==> src/rtl/command_receiver_pkg.sv <==
// Shared types and constants for the command_receiver byte-stream framer.
package command_receiver_pkg;

    typedef enum logic {
        IDLE  = 1'b0,
        PARAM = 1'b1
    } state_e;

    localparam int PARAM_FLAG_BIT = 7;
    localparam int PARAM_BYTES    = 4;
    localparam int OPCODE_W       = 8;
    localparam int PARAM_W        = 32;

    typedef logic [$clog2(PARAM_BYTES)-1:0] byte_idx_t;

endpackage : command_receiver_pkg

==> src/rtl/command_receiver_if.sv <==
// Byte stream in, framed command out. The framer uses the slave modport,
// the byte source / command consumer side uses the master modport.
interface command_receiver_if;
    import command_receiver_pkg::*;

    logic [7:0]          serial_input_data;
    logic                serial_input_valid;
    logic [OPCODE_W-1:0] command;
    logic [PARAM_W-1:0]  param;
    logic                command_valid;

    modport slave (
        input  serial_input_data,
        input  serial_input_valid,
        output command,
        output param,
        output command_valid
    );

    modport master (
        output serial_input_data,
        output serial_input_valid,
        input  command,
        input  param,
        input  command_valid
    );
endinterface : command_receiver_if

==> src/rtl/command_timeout_counter.sv <==
// Idle-cycle counter with clear priority. expired_o flags the increment that
// would make the count reach LIMIT, so the caller can act on that same edge.
module command_timeout_counter #(
    parameter int LIMIT = 65536
) (
    input  logic clock,
    input  logic reset,
    input  logic clear_i,
    input  logic inc_i,
    output logic expired_o
);
    localparam int CNT_W = (LIMIT > 1) ? $clog2(LIMIT) : 1;

    logic [CNT_W-1:0] cnt_q, cnt_d;

    // Clear wins over increment; count only needs to reach LIMIT-1.
    always_comb begin
        cnt_d = cnt_q;
        if (clear_i)
            cnt_d = '0;
        else if (inc_i)
            cnt_d = cnt_q + 1'b1;
    end

    assign expired_o = inc_i && !clear_i && (cnt_q == CNT_W'(LIMIT - 1));

    // Counter register.
    always_ff @(posedge clock) begin
        if (reset)
            cnt_q <= '0;
        else
            cnt_q <= cnt_d;
    end
endmodule : command_timeout_counter

==> src/rtl/command_receiver.sv <==
// Frames a byte stream into commands: opcode byte, plus a 32-bit LE parameter
// when opcode bit 7 is set. Completed commands appear as a one-cycle pulse.
// Optional partial-frame timeout: define COMMAND_RECEIVER_TIMEOUT_EN.
module command_receiver
    import command_receiver_pkg::*;
#(
    parameter int TIMEOUT_CYCLES = 65536
) (
    input  logic               clock,
    input  logic               reset,
    command_receiver_if.slave  bus
);
    state_e              state_q, state_d;
    byte_idx_t           idx_q, idx_d;
    logic [OPCODE_W-1:0] opcode_q, opcode_d;
    logic [PARAM_W-1:0]  asm_q, asm_d;
    logic [OPCODE_W-1:0] command_q, command_d;
    logic [PARAM_W-1:0]  param_q, param_d;
    logic                valid_q, valid_d;
    logic                timeout;

`ifdef COMMAND_RECEIVER_TIMEOUT_EN
    // Count idle cycles only while a long frame is partially received.
    command_timeout_counter #(
        .LIMIT(TIMEOUT_CYCLES)
    ) u_timeout (
        .clock    (clock),
        .reset    (reset),
        .clear_i  ((state_q != PARAM) || bus.serial_input_valid),
        .inc_i    ((state_q == PARAM) && !bus.serial_input_valid),
        .expired_o(timeout)
    );
`else
    logic unused_timeout_cfg;
    assign unused_timeout_cfg = ^TIMEOUT_CYCLES;
    assign timeout = 1'b0;
`endif

    // Next-state and output-register logic for the framing FSM.
    always_comb begin
        state_d   = state_q;
        idx_d     = idx_q;
        opcode_d  = opcode_q;
        asm_d     = asm_q;
        command_d = command_q;
        param_d   = param_q;
        valid_d   = 1'b0;
        unique case (state_q)
            IDLE: begin
                if (bus.serial_input_valid) begin
                    opcode_d = bus.serial_input_data;
                    if (bus.serial_input_data[PARAM_FLAG_BIT]) begin
                        state_d = PARAM;
                        idx_d   = '0;
                    end else begin
                        command_d = bus.serial_input_data;
                        param_d   = '0;
                        valid_d   = 1'b1;
                    end
                end
            end
            PARAM: begin
                if (bus.serial_input_valid) begin
                    // Any byte value is data here, bit 7 included.
                    asm_d[{idx_q, 3'b000} +: 8] = bus.serial_input_data;
                    if (idx_q == byte_idx_t'(PARAM_BYTES - 1)) begin
                        command_d = opcode_q;
                        param_d   = asm_d;
                        valid_d   = 1'b1;
                        state_d   = IDLE;
                        idx_d     = '0;
                    end else begin
                        idx_d = idx_q + 1'b1;
                    end
                end else if (timeout) begin
                    // Abandon the partial frame silently; outputs keep last command.
                    state_d = IDLE;
                    idx_d   = '0;
                end
            end
            default: state_d = IDLE;
        endcase
    end

    // State and output registers; reset beats a simultaneous byte.
    always_ff @(posedge clock) begin
        if (reset) begin
            state_q   <= IDLE;
            idx_q     <= '0;
            opcode_q  <= '0;
            asm_q     <= '0;
            command_q <= '0;
            param_q   <= '0;
            valid_q   <= 1'b0;
        end else begin
            state_q   <= state_d;
            idx_q     <= idx_d;
            opcode_q  <= opcode_d;
            asm_q     <= asm_d;
            command_q <= command_d;
            param_q   <= param_d;
            valid_q   <= valid_d;
        end
    end

    assign bus.command       = command_q;
    assign bus.param         = param_q;
    assign bus.command_valid = valid_q;
endmodule : command_receiver

==> src/flat_wrapper.sv <==
// flat-port wrapper written by rule: the top's interface ports become plain ports
module command_receiver_flat import command_receiver_pkg::*;
#(
    parameter int TIMEOUT_CYCLES = 65536
)
  (clock, reset, bus_serial_input_data, bus_serial_input_valid, bus_command, bus_param, bus_command_valid);
  command_receiver_if bus_i ();
  input  logic clock;
  input  logic reset;
  input wire logic [$bits(bus_i.serial_input_data)-1:0] bus_serial_input_data;
  input wire logic [$bits(bus_i.serial_input_valid)-1:0] bus_serial_input_valid;
  output wire logic [$bits(bus_i.command)-1:0] bus_command;
  output wire logic [$bits(bus_i.param)-1:0] bus_param;
  output wire logic [$bits(bus_i.command_valid)-1:0] bus_command_valid;
  assign bus_i.serial_input_data = bus_serial_input_data;
  assign bus_i.serial_input_valid = bus_serial_input_valid;
  assign bus_command = bus_i.command;
  assign bus_param = bus_i.param;
  assign bus_command_valid = bus_i.command_valid;
  command_receiver #(.TIMEOUT_CYCLES(TIMEOUT_CYCLES)) u_core (.clock(clock), .reset(reset), .bus(bus_i));
endmodule
==> config.mk <==
export PLATFORM = ihp-sg13g2
export DESIGN_NAME = command_receiver_flat
export DESIGN_NICKNAME = d
export VERILOG_FILES = /design/src/rtl/command_receiver_pkg.sv /design/src/rtl/command_receiver_if.sv /design/src/rtl/command_timeout_counter.sv /design/src/rtl/command_receiver.sv /design/src/flat_wrapper.sv
export SDC_FILE = /design/constraint.sdc
export NUM_CORES = 1
export LEC_CHECK = 0
export BUFFER_PORTS_ARGS = -buffer_cell sg13g2_buf_4
export CAP_MARGIN = 20
export CORE_MARGIN = 20
export CORE_UTILIZATION = 45
export CTS_BUF_LIST = sg13g2_buf_2 sg13g2_buf_4 sg13g2_buf_8
export CTS_CLUSTER_SIZE = 8
export DETAILED_ROUTE_END_ITERATION = 8
export PLACE_DENSITY_LB_ADDON = 0.3
export SYNTH_ARGS = -nofsm -noshare
export SYNTH_HDL_FRONTEND = slang
export SYNTH_SLANG_ARGS = --single-unit
==> constraint.sdc <==
create_clock -name clock -period 2 [get_ports clock]
set_input_delay 0.3 -clock clock [delete_from_list [all_inputs] [get_ports clock]]
set_output_delay 0.3 -clock clock [all_outputs]
set_load 0.005 [all_outputs]
Yosys cells after proc, flatten, opt, wreduce, memory -nomap -nowiden

Cells that the tools add are included.

Register bits: 84
Input bits: 11
Output and inout bits: 41
Logic and storage cells: 48

Add/subtract/negate cells: 2
Eq/ne operators: 6
Shift-type cells: 2
Mux-type cells: 26
Bitwise logic cells: 1
Reduce and logical (&&, ||, !) cells: 4

Operators by type and width:

| kind                                                                    | number |
|---|---|
| 32-bit 2-to-1 mux                                                       | 4 |
| 32-bit one-hot mux with 2 select lines                                  | 1 |
| 32-bit bitwise mux                                                      | 1 |
| 8-bit 2-to-1 mux                                                        | 4 |
| 8-bit by 7-bit variable shift with 32-bit output (first input constant) | 1 |
| 8-bit by 7-bit indexed part select with 32-bit output                   | 1 |
| 8-bit one-hot mux with 2 select lines                                   | 1 |
| 2-bit inequality test (second input constant)                           | 5 |
| 1-bit 2-to-1 mux                                                        | 8 |
| 2-bit 2-to-1 mux                                                        | 4 |
| 5-bit negation with 7-bit output                                        | 1 |
| 1-bit one-hot mux with 2 select lines                                   | 2 |
| 2-bit one-hot mux with 2 select lines                                   | 1 |
| 2-bit AND reduction                                                     | 2 |
| 4-bit AND reduction                                                     | 1 |
| 3-bit AND reduction                                                     | 1 |
| 2-bit by 1-bit adder with 2-bit output (second input constant)          | 1 |
| 2-bit == test (second input constant)                                   | 1 |
| 1-bit NOT                                                               | 1 |

Logic depth before layout (Yosys ltp)

Gate-level depths: netlist (run 1).

Depth in word-level cells: 6
Mapped depth: 6
Depth with buffers taken out: 3

Worst setup path after synthesis (run 1)

No wires, ideal clock.

Path type: input to register
Start point: in bus_serial_input_data[7]
End point: reg u_core.param_q[15], in the netlist u_core.bus.param[15]
Data arrival time: 864 ps
Required time: 1,883 ps
Setup slack: 1,020 ps
Cell stages on the path: 5
Buffers on the path: 2
Cell sequence: buf_2 inv_2 a221oi_1 buf_2 a21o_1

Longest elaborated chain between the ends: 5

RTL lines:

| element                                               | line                    | text |
|---|---|---|
| start, declared                                       | flat_wrapper.sv:10      | `input wire logic [$bits(bus_i.serial_input_data)-1:0] bus_serial_input_data;` |
| 8-bit by 7-bit indexed part select with 32-bit output | command_receiver.sv:65  | `asm_d[{idx_q, 3'b000} +: 8] = bus.serial_input_data;` |
| 32-bit bitwise mux                                    | command_receiver.sv:65  |  |
| 32-bit 2-to-1 mux                                     | command_receiver.sv:66  | `if (idx_q == byte_idx_t'(PARAM_BYTES - 1)) begin` |
| 32-bit 2-to-1 mux                                     | command_receiver.sv:63  | `if (bus.serial_input_valid) begin` |
| 32-bit one-hot mux with 2 select lines                | command_receiver.sv:48  | `unique case (state_q)` |
| end signal, assigned                                  | command_receiver.sv:101 | `param_q <= param_d;` |
| end, declared                                         | command_receiver.sv:18  | `logic [PARAM_W-1:0] param_q, param_d;` |

Several ways; a longest one is shown, not always the timed one. The select of a mux whose other input is x is not followed.
A chain may end at the register's enable or synchronous reset.

Worst setup path in the final report (run 1)

Start point: reg u_core.state_q
End point: reg u_core.asm_q[5]

Longest elaborated chain between the ends: 1

RTL lines:

| element                              | line                   | text |
|---|---|---|
| start, declared                      | command_receiver.sv:13 | `state_e state_q, state_d;` |
| start signal, assigned               | command_receiver.sv:96 | `state_q <= state_d;` |
| 2-bit AND reduction (no source line) | -                      |  |
| end signal, assigned                 | command_receiver.sv:99 | `asm_q <= asm_d;` |
| end, declared                        | command_receiver.sv:16 | `logic [PARAM_W-1:0] asm_q, asm_d;` |

Every way passes these cells.

==> results.toml, run 1 <==
[global_routing]
antenna_found_initial = 0
overflow = 0
grt_pass1_wl_mm = 21.5
grtUsageTotal_pct = 7.03
grt_max_degree = 17
grt_pass1_vias = 3353

[synthesis]
synth_cells = 390
synth_flop_cell = "dfrbpq_1"
synth.distinct_cells = 27
avgSynthCellArea_um2 = 18.2
yosys_warnings = 1
synth_seq_cells = 76
syn-cell-area_um2 = 7090
synth_seq_area_share_pct = 52.5

[route]
first_pass_iters = 4
drt-wirelength-per-cell_um = 25.3
ant_nets = 0
wirelength_mm = 13.7
metal2_length_mm = 7.08
viasPerCell = 5.94
metal3_length_mm = 6.29
drt_iter0_drc = 137
drc = 0
via_count = 3228
dr_wl_metal4_um = 367

[pwr]
peakVddDrop_mv = 3.95
power_leakage_uw = 0.450
p_int_uw = 2770
p_sw_share_pct = 15.9
pwr-share-clk_pct = 30.4
seqPwrFrac_pct = 63.7
switchingPower_uw = 522
p_comb_share_pct = 5.9
p_per_area_nw_per_um2 = 377

[place]
place_congestion = 0.509
io_buffers = 51
dpl.hpwl_mm = 10.4
pre_cts_ws_ns = 0.632
dp_cells = 522

[floorplan]
die_h_um = 166
core_area_um2 = 15200
initial_utilization_pct = 46.8
rows = 32
die_w_um = 166
tap_cells = 0
dieArea_um2 = 27400
ios = 52

[flow_run]
cap_violations = 0

[timing]
max_clock_freq_ghz = 0.713
skew_ns = 0.00320
fin_tns_setup_ns = 0
finalCritPeriodShare_pct = 70.2
rsz0062_at_grt = "no"
final-setup-viol-count = 0
hold_viol = 0
drv_fanout = 1
layout_setup_ws_ns = 0.597
final.min_clock_period_ns = 1.40
drv_slew = 0
tightest_slew_ns = 0.406
max_slew_margin_pct = 83.8

[worst_setup_path]
crit_type = "flop to flop"
cp-end-kind = "flop"
required_ns = 2.20
crit_start = "u_core.state_q"
critical_path_arrival_ns = 1.61
ff2ff_path_depth = 7
critical_path.cell_chain = "buf_1 -> and2_1 -> buf_1 -> buf_1 -> buf_1 -> nand3_1 -> a21oi_1"
cp_max_fo = 8
r2r-start = "u_core.state_q"
cp_common_cell = "buf_1"
slowest_delay_ns = 0.20
cp_slowest_cell = "dfrbpq_1"
startpoint_type = "flop"

[cts]
hold_buffers = 0
clock-root-buffer = "buf_4"
cts_setup_buffers = 0
cts.htree.levels = 4
cts_resized = 0
clkTransAtPathRegs_ns = 0.03
clk_path_buf_depth = 2
clkSinkCount = 76
insertion_delay_ns = 0.33
cts_tree = "built"
cts_made_buffers = 17

[layout]
most-common-layout-cells = "dfrbpq_1 (76), tiehi (76), buf_1 (54)"
syn_to_final_growth_pct = 23.3
nFillCells = 818
antenna_cells = 0
register_area_um2 = 3720
finalNetCount = 552
multi_input_area_um2 = 2860
drive_above_1_share_pct = 13.4
stdcell_count = 543

[worst_hold_path]
hold_start = "bus_serial_input_data[4]"
hold_depth = 3
hold_class = "primary input to flop"

[outcome]
violations = "max-fanout violations"
outcome = "finished with violations"
-- Yosys cell counts (10+ instances only) --
| cell type | count | area, um2 |
|---|---|---|
| dfrbpq_1 | 76 | 3720 |
| mux2_1 | 29 | 526 |
| nand2_1 | 20 | 145 |
| o21ai_1 | 27 | 245 |
| nand2b_1 | 25 | 227 |
| nand3_1 | 24 | 218 |
| buf_1 | 25 | 181 |
| a21oi_1 | 35 | 318 |
| a21o_1 | 32 | 406 |
| buf_2 | 21 | 191 |
| a221oi_1 | 29 | 421 |
| and3_1 | 10 | 127 |
-- path summary, 6_finish.rpt --
check                                              to  slack (ns)
worst min register to register  u_core.bus.command[7]        0.30
worst max-delay path                  u_core.asm_q[5]        0.60
worst max register to register        u_core.asm_q[5]        0.60
worst min-delay path                 u_core.asm_q[20]        0.16
-- logic make-up (layout without fill, tap and decap cells) --
kind of cell	Yosys count	in the layout	synth area share (%)
DFF	76	76	52.5
AOI/OAI and AO/OA	125	125	19.9
buffers and inverters	59	137	7.16
other	1	76	0.102
muxes	29	29	7.42
and+or+nand+nor	100	100	12.9
-- state kept, by name, summed over array words and instances (netlist names) --
register and count:
u_core.idx_q 2, u_core.opcode_q 8, u_core.state_q 1, u_core.asm_q 24, u_core.bus.command_valid 1, u_core.bus.command 8
u_core.bus.param 32
-- critical path: cells and delay by family (launching register included) --
family / cells / cell delay [ns]
buffers and inverters: 4 / 0.71
flip-flops: 1 / 0.20
AND/OR/NAND/NOR: 2 / 0.27
AO/OA/AOI/OAI: 1 / 0.09
-- area by class of cell --
type / count / area share [%]
clock buffers: 17 / 4.48
clock inverters: 4 / 0.249
inverters: 9 / 0.581
multi-input cells: 254 / 32.7
flip-flops and latches: 76 / 42.6
tie cells: 76 / 6.31
repair buffers: 107 / 13.2
-- metrics by stage --
stage | total power (uW) | util (%) | hold slack (ns) | instance area, um2
2_1_floorplan | 2250 | - | 0.269 | 7640
3_3_place_gp | 2310 | 55.0 | 0.287 | 8330
3_5_place_dp | 2310 | 55.0 | 0.290 | 8330
4_1_cts | 3320 | 57.7 | 0.145 | 8750
5_1_grt | 3400 | 57.7 | 0.143 | 8750
6_report | 3300 | 57.7 | 0.161 | 8750
-- power by group through the flow --
stage          Sequential (uW)  Clock [uW]  Combinational, uW
6_report                  2100        1000                195
5_1_grt                   2100        1080                217
4_1_cts                   2100        1030                194
3_5_place_dp              2120           0                193
3_3_place_gp              2120           0                190
2_1_floorplan             2120           0                134
-- layer usage --
metal / vias to the layer above / share of wire (%) / global-route usage (%)
Metal4: 0 / 2.7 / 0
Metal3: 70 / 46 / 11.7
Metal5: - / 0 / 0
Metal1: 1678 / - / -
Metal2: 1480 / 52 / 17.0
Power figures use the tool's default switching activity.
==> run 2, diff against run 1 <==
Clock period 2 ns to 1.3 ns, I/O delays scaled along.
==> run 2 against run 1 <==
The run still ends with max-fanout violations unresolved. Non-clock buffer count is 13 higher. Via count is 1.7% higher. Clock power is 56% higher. Largest cell class unchanged.
==> results.toml, run 2 (synthesized netlist as in run 1, its figures left out) <==
[route]
metal2_length_mm = 7.41
drt_iter0_drc = 186
first_pass_iters = 5
drc = 0
metal3_length_mm = 6.46
viasPerCell = 5.90
via_count = 3282
wirelength_mm = 14.2
top_layer = "Metal4"
drt-wirelength-per-cell_um = 25.5
ant_nets = 0
dr_wl_metal4_um = 322

[place]
dpl.hpwl_mm = 10.9
io_buffers = 51
place_congestion = 0.510

[worst_setup_path]
required_ns = 1.52
critical_path.cell_chain = "buf_1 -> nand4_1 -> nor2_1 -> buf_8 -> buf_1 -> a21o_1"
slowest_delay_ns = 0.26
cp-end-kind = "flop"
crit_type = "flop to flop"
cp_max_fo = 8
critical_path.endpoint = "u_core.bus.param[3]"
rrSetupSlack_ns = 0.12
ff2ff_path_depth = 6
crit_start = "u_core.state_q"
cp_common_cell = "buf_1"
crit_cells = 6
cp_slowest_cell = "dfrbpq_1"
startpoint_type = "flop"
critical_path_arrival_ns = 1.40
timing.rr.end = "u_core.bus.param[3]"
r2r-start = "u_core.state_q"
cpLargestDelayFamily = "buffers and inverters"
cp.buffers_inverters = 3

[timing]
max_clock_freq_ghz = 0.847
skew_ns = 0.00468
max_slew_margin_pct = 86.2
drv_fanout = 1
fin_tns_setup_ns = 0
drv_slew = 0
tightest_slew_ns = 0.345
final-setup-viol-count = 0
finalCritPeriodShare_pct = 90.8
final.min_clock_period_ns = 1.18
hold_viol = 0
rsz0062_at_grt = "no"

[cts]
cts_setup_buffers = 0
clock-root-buffer = "buf_4"
cts_tree = "built"
cts_resized = 0
cts.htree.levels = 4
clkSinkCount = 76
clkTransAtPathRegs_ns = 0.03
hold_buffers = 0
clk_path_buf_depth = 2
insertion_delay_ns = 0.34
cts_made_buffers = 17

[floorplan]
core_area_um2 = 15200
ios = 52
die_w_um = 166
rows = 32
tap_cells = 0
die_h_um = 166
initial_utilization_pct = 46.8
dieArea_um2 = 27400

[pwr]
peakVddDrop_mv = 12.5
power_leakage_uw = 0.443
totalPowerFinal_uw = 5100
p_per_area_nw_per_um2 = 573

[layout]
syn_to_final_growth_pct = 25.6
most-common-layout-cells = "dfrbpq_1 (76), tiehi (76), buf_1 (60)"
finalNetCount = 565
largest_reg_flops = 32
nFillCells = 804
drive_above_1_share_pct = 14.4
antenna_cells = 0

[global_routing]
antenna_found_initial = 0
grtUsageTotal_pct = 7.41
overflow = 0
grt_pass1_wl_mm = 22.6
grt_max_degree = 17
grt_pass1_vias = 3421

[worst_hold_path]
hold_start = "reset"
hold_class = "primary input to flop"

[outcome]
violations = "max-fanout violations"
outcome = "finished with violations"

[flow_run]
cap_violations = 0
## run 2: cell count changes in the layout (fill, tap and decap cells not counted), sizes merged
cell / before / now
buf: 124 / 137
## run 2: cell type report
class                           instances  area [um2]  share of cell area, %
Inverter                                9        50.8                  0.570
Clock buffer                           17         392                   4.40
Sequential cell                        76        3720                   41.8
Multi-Input combinational cell        254        2860                   32.1
Clock inverter                          4        21.8                  0.244
Timing Repair Buffer                  120        1310                   14.7
Tie cell                               76         552                   6.19
## run 2: layer usage
layer,vias up,GRT usage (%)
Metal5,-,0
Metal4,0,0.0168
Metal1,1708,-
Metal3,74,12.1
Metal2,1500,18.2
## run 2: power breakdown
group | switching [uW] | total, uW | internal, uW
Sequential | 15.7 | 3230 | 3210
Clock | 623 | 1560 | 937
Combinational | 188 | 316 | 128
## run 2: worst min path at each step
| stage | cells past startpoint | slack, ns | to |
|---|---|---|---|
| after floorplan | 2 | 0.27 | u_core.bus.command[7] |
| after global placement | 2 | 0.29 | u_core.opcode_q[0] |
| after detailed placement | 2 | 0.29 | u_core.opcode_q[5] |
| after CTS | 2 | 0.01 | u_core.asm_q[15] |
| after global routing | 2 | 0.003 | u_core.asm_q[15] |
| final | 2 | 0.02 | u_core.asm_q[15] |
## run 2: stage by stage
step	cells	hold WS [ns]	worst slack (ns)	util [%]	cell area [um2]
floorplan	465	0.269	0.342	-	7640
global placement	535	0.286	0.149	56.1	8500
detailed placement	535	0.294	0.112	56.1	8500
CTS	556	0.00959	0.126	58.8	8910
global route	556	0.00311	0.0393	58.8	8910
finish	556	0.0246	0.119	58.8	8910
==> run 3, diff against run 2 <==
Settings changed: BUFFER_PORTS_ARGS -buffer_cell sg13g2_buf_4 to default, DONT_BUFFER_PORTS from default to 1.
==> run 3 against run 2 <==
The flow still finishes with violations (max-fanout violations). Register-to-register slack worse by 0.02 ns. Final area fell by 7.7%. Setup slack got worse by 0.025 ns. Critical path type unchanged. First-iteration DRC count up 3.2%. Total power fell by 0.92%. Cell count is 9.7% lower.
==> results.toml, run 3 (synthesized netlist as in run 1, its figures left out) <==
[global_routing]
grt_pass1_wl_mm = 22.5
globalRoute.busiestLayer = "Metal2"
grt_pass1_vias = 3133
grtUsageTotal_pct = 7.66
grt_max_degree = 44
antenna_found_initial = 0
use_metal4_pct = 0.0503
grtUsagemetal3_pct = 12.8
overflow = 0
use_metal2_pct = 18.3

[timing]
skew_ns = 0.00377
max_clock_freq_ghz = 0.830
fin_tns_setup_ns = 0
hold_viol = 0
max_slew_margin_pct = 87.1
drv_slew = 0
tightest_slew_ns = 0.323
final.min_clock_period_ns = 1.21
rsz0062_at_grt = "no"
hold_slack_ns = 0.0235
drv_fanout = 1
final-setup-viol-count = 0
finalCritPeriodShare_pct = 92.7
layout_setup_ws_ns = 0.0948

[worst_setup_path]
startpoint_type = "flop"
critical_path.endpoint = "u_core.asm_q[14]"
critical_path_arrival_ns = 1.41
required_ns = 1.51
crit_start = "u_core.idx_q[0]"
crit_type = "flop to flop"
crit_cells = 5
timing.rr.end = "u_core.asm_q[14]"
r2r-start = "u_core.idx_q[0]"
cp-end-kind = "flop"
cp_slowest_cell = "nor2b_1"
cp.buffers_inverters = 2
cp_common_cell = "buf_1"
rrSetupSlack_ns = 0.09
cpLargestDelayFamily = "simple AND/OR/NAND/NOR gates"
critical_path.cell_chain = "buf_1 -> nor2b_1 -> buf_1 -> nand3_1 -> a21oi_1"
ff2ff_path_depth = 5
cp_max_fo = 7
slowest_delay_ns = 0.28

[pwr]
power_leakage_uw = 0.472
switchingPower_uw = 798
p_int_uw = 4260
totalPowerFinal_uw = 5060
p_comb_share_pct = 5.4
pwr-share-clk_pct = 30.7
peakVddDrop_mv = 11.8
seqPwrFrac_pct = 63.9
p_sw_share_pct = 15.8
p_per_area_nw_per_um2 = 615

[route]
metal3_length_mm = 6.90
metal2_length_mm = 7.64
via_count = 3136
dr_wl_metal4_um = 585
drt-wirelength-per-cell_um = 30.2
viasPerCell = 6.25
first_pass_iters = 4
ant_nets = 0
drt_iter0_drc = 192
wirelength_mm = 15.1
drc = 0

[layout]
drive_above_1_share_pct = 4.98
finalNetCount = 511
final_area_um2 = 8230
nFillCells = 840
most-common-layout-cells = "dfrbpq_1 (76), tiehi (76), buf_1 (49)"
syn_to_final_growth_pct = 16.0
largest_reg_flops = 32
antenna_cells = 0

[floorplan]
dieArea_um2 = 27400
die_h_um = 166
initial_utilization_pct = 46.8
die_w_um = 166
rows = 32
tap_cells = 0
ios = 52
core_area_um2 = 15200

[cts]
clock-root-buffer = "buf_4"
insertion_delay_ns = 0.33
clkSinkCount = 76
cts.htree.levels = 4
cts_made_buffers = 17
clk_path_buf_depth = 2
cts_tree = "built"
clkTransAtPathRegs_ns = 0.03

[place]
io_buffers = 0
place_congestion = 0.516
dpl.hpwl_mm = 9.82
pre_cts_ws_ns = 0.129
place_area_um2 = 7570

[outcome]
outcome = "finished with violations"
violations = "max-fanout violations"

[flow_run]
cap_violations = 0

[worst_hold_path]
hold_depth = 2
hold_class = "primary input to flop"
[run 3: changes by cell type in the layout (fill, tap and decap cells not counted), sizes merged]
cell,before,now
buf,137,71
dlygate4sd3,0,12
[run 3: cell type report]
class | instances | area (um2) | area share, %
sequential | 76 | 3720 | 45.3
multi-input combinational | 254 | 2860 | 34.7
timing repair buffer | 66 | 631 | 7.68
tie | 76 | 552 | 6.70
clock buffer | 17 | 392 | 4.76
inverter | 9 | 50.8 | 0.618
clock inverter | 4 | 21.8 | 0.265
[run 3: worst register-to-register path, delay by kind of cell, from the launching register on]
kind / cells / stage delay (ns)
AO/OA/AOI/OAI: 1 / 0.08
flip-flops: 1 / 0.21
buffers and inverters: 2 / 0.38
AND/OR/NAND/NOR: 2 / 0.40
[run 3: what timing repair did]
| action | CTS | global route |
|---|---|---|
| endpoints found under the setup margin | 0 | 0 |
| setup buffers | 0 | 0 |
| resized for setup | 0 | 0 |
| endpoints found under the hold margin | 43 | 2 |
| hold buffers | 10 | 2 |
[run 3: worst min-delay path by stage]
| stage | startpoint | to | slack [ns] |
|---|---|---|---|
| final | bus_serial_input_data[0] | u_core.bus.param[24] | 0.02 |
| after global routing | bus_serial_input_data[0] | u_core.bus.param[24] | 0.0009 |
| after CTS | reset | u_core.bus.param[31] | 0.0009 |
| after detailed placement | reset | u_core.asm_q[19] | 0.27 |
| after global placement | reset | u_core.asm_q[22] | 0.27 |
| after floorplan | u_core.opcode_q[7] | u_core.bus.command[7] | 0.27 |
[run 3: through the flow]
| stage | std cells | utilization (%) |
|---|---|---|
| final | 502 | 54.3 |
| after global routing | 502 | 54.3 |
| after CTS | 493 | 53.7 |
| after detailed placement | 462 | 49.9 |
| after global placement | 462 | 49.9 |
| after floorplan | 465 | - |
[run 3: layer usage]
| metal | share of wire, % | up-vias |
|---|---|---|
| Metal1 | - | 1598 |
| Metal2 | 50 | 1456 |
| Metal3 | 46 | 79 |
| Metal4 | 3.9 | 3 |
| Metal5 | 0.17 | - |
[run 3: power by group through the flow]
stage	Sequential, uW	Combinational (uW)	Clock [uW]
after floorplan	3260	206	0
after global placement	3260	206	0
after detailed placement	3270	211	0
after CTS	3230	260	1580
after global routing	3230	299	1670
final	3230	272	1550
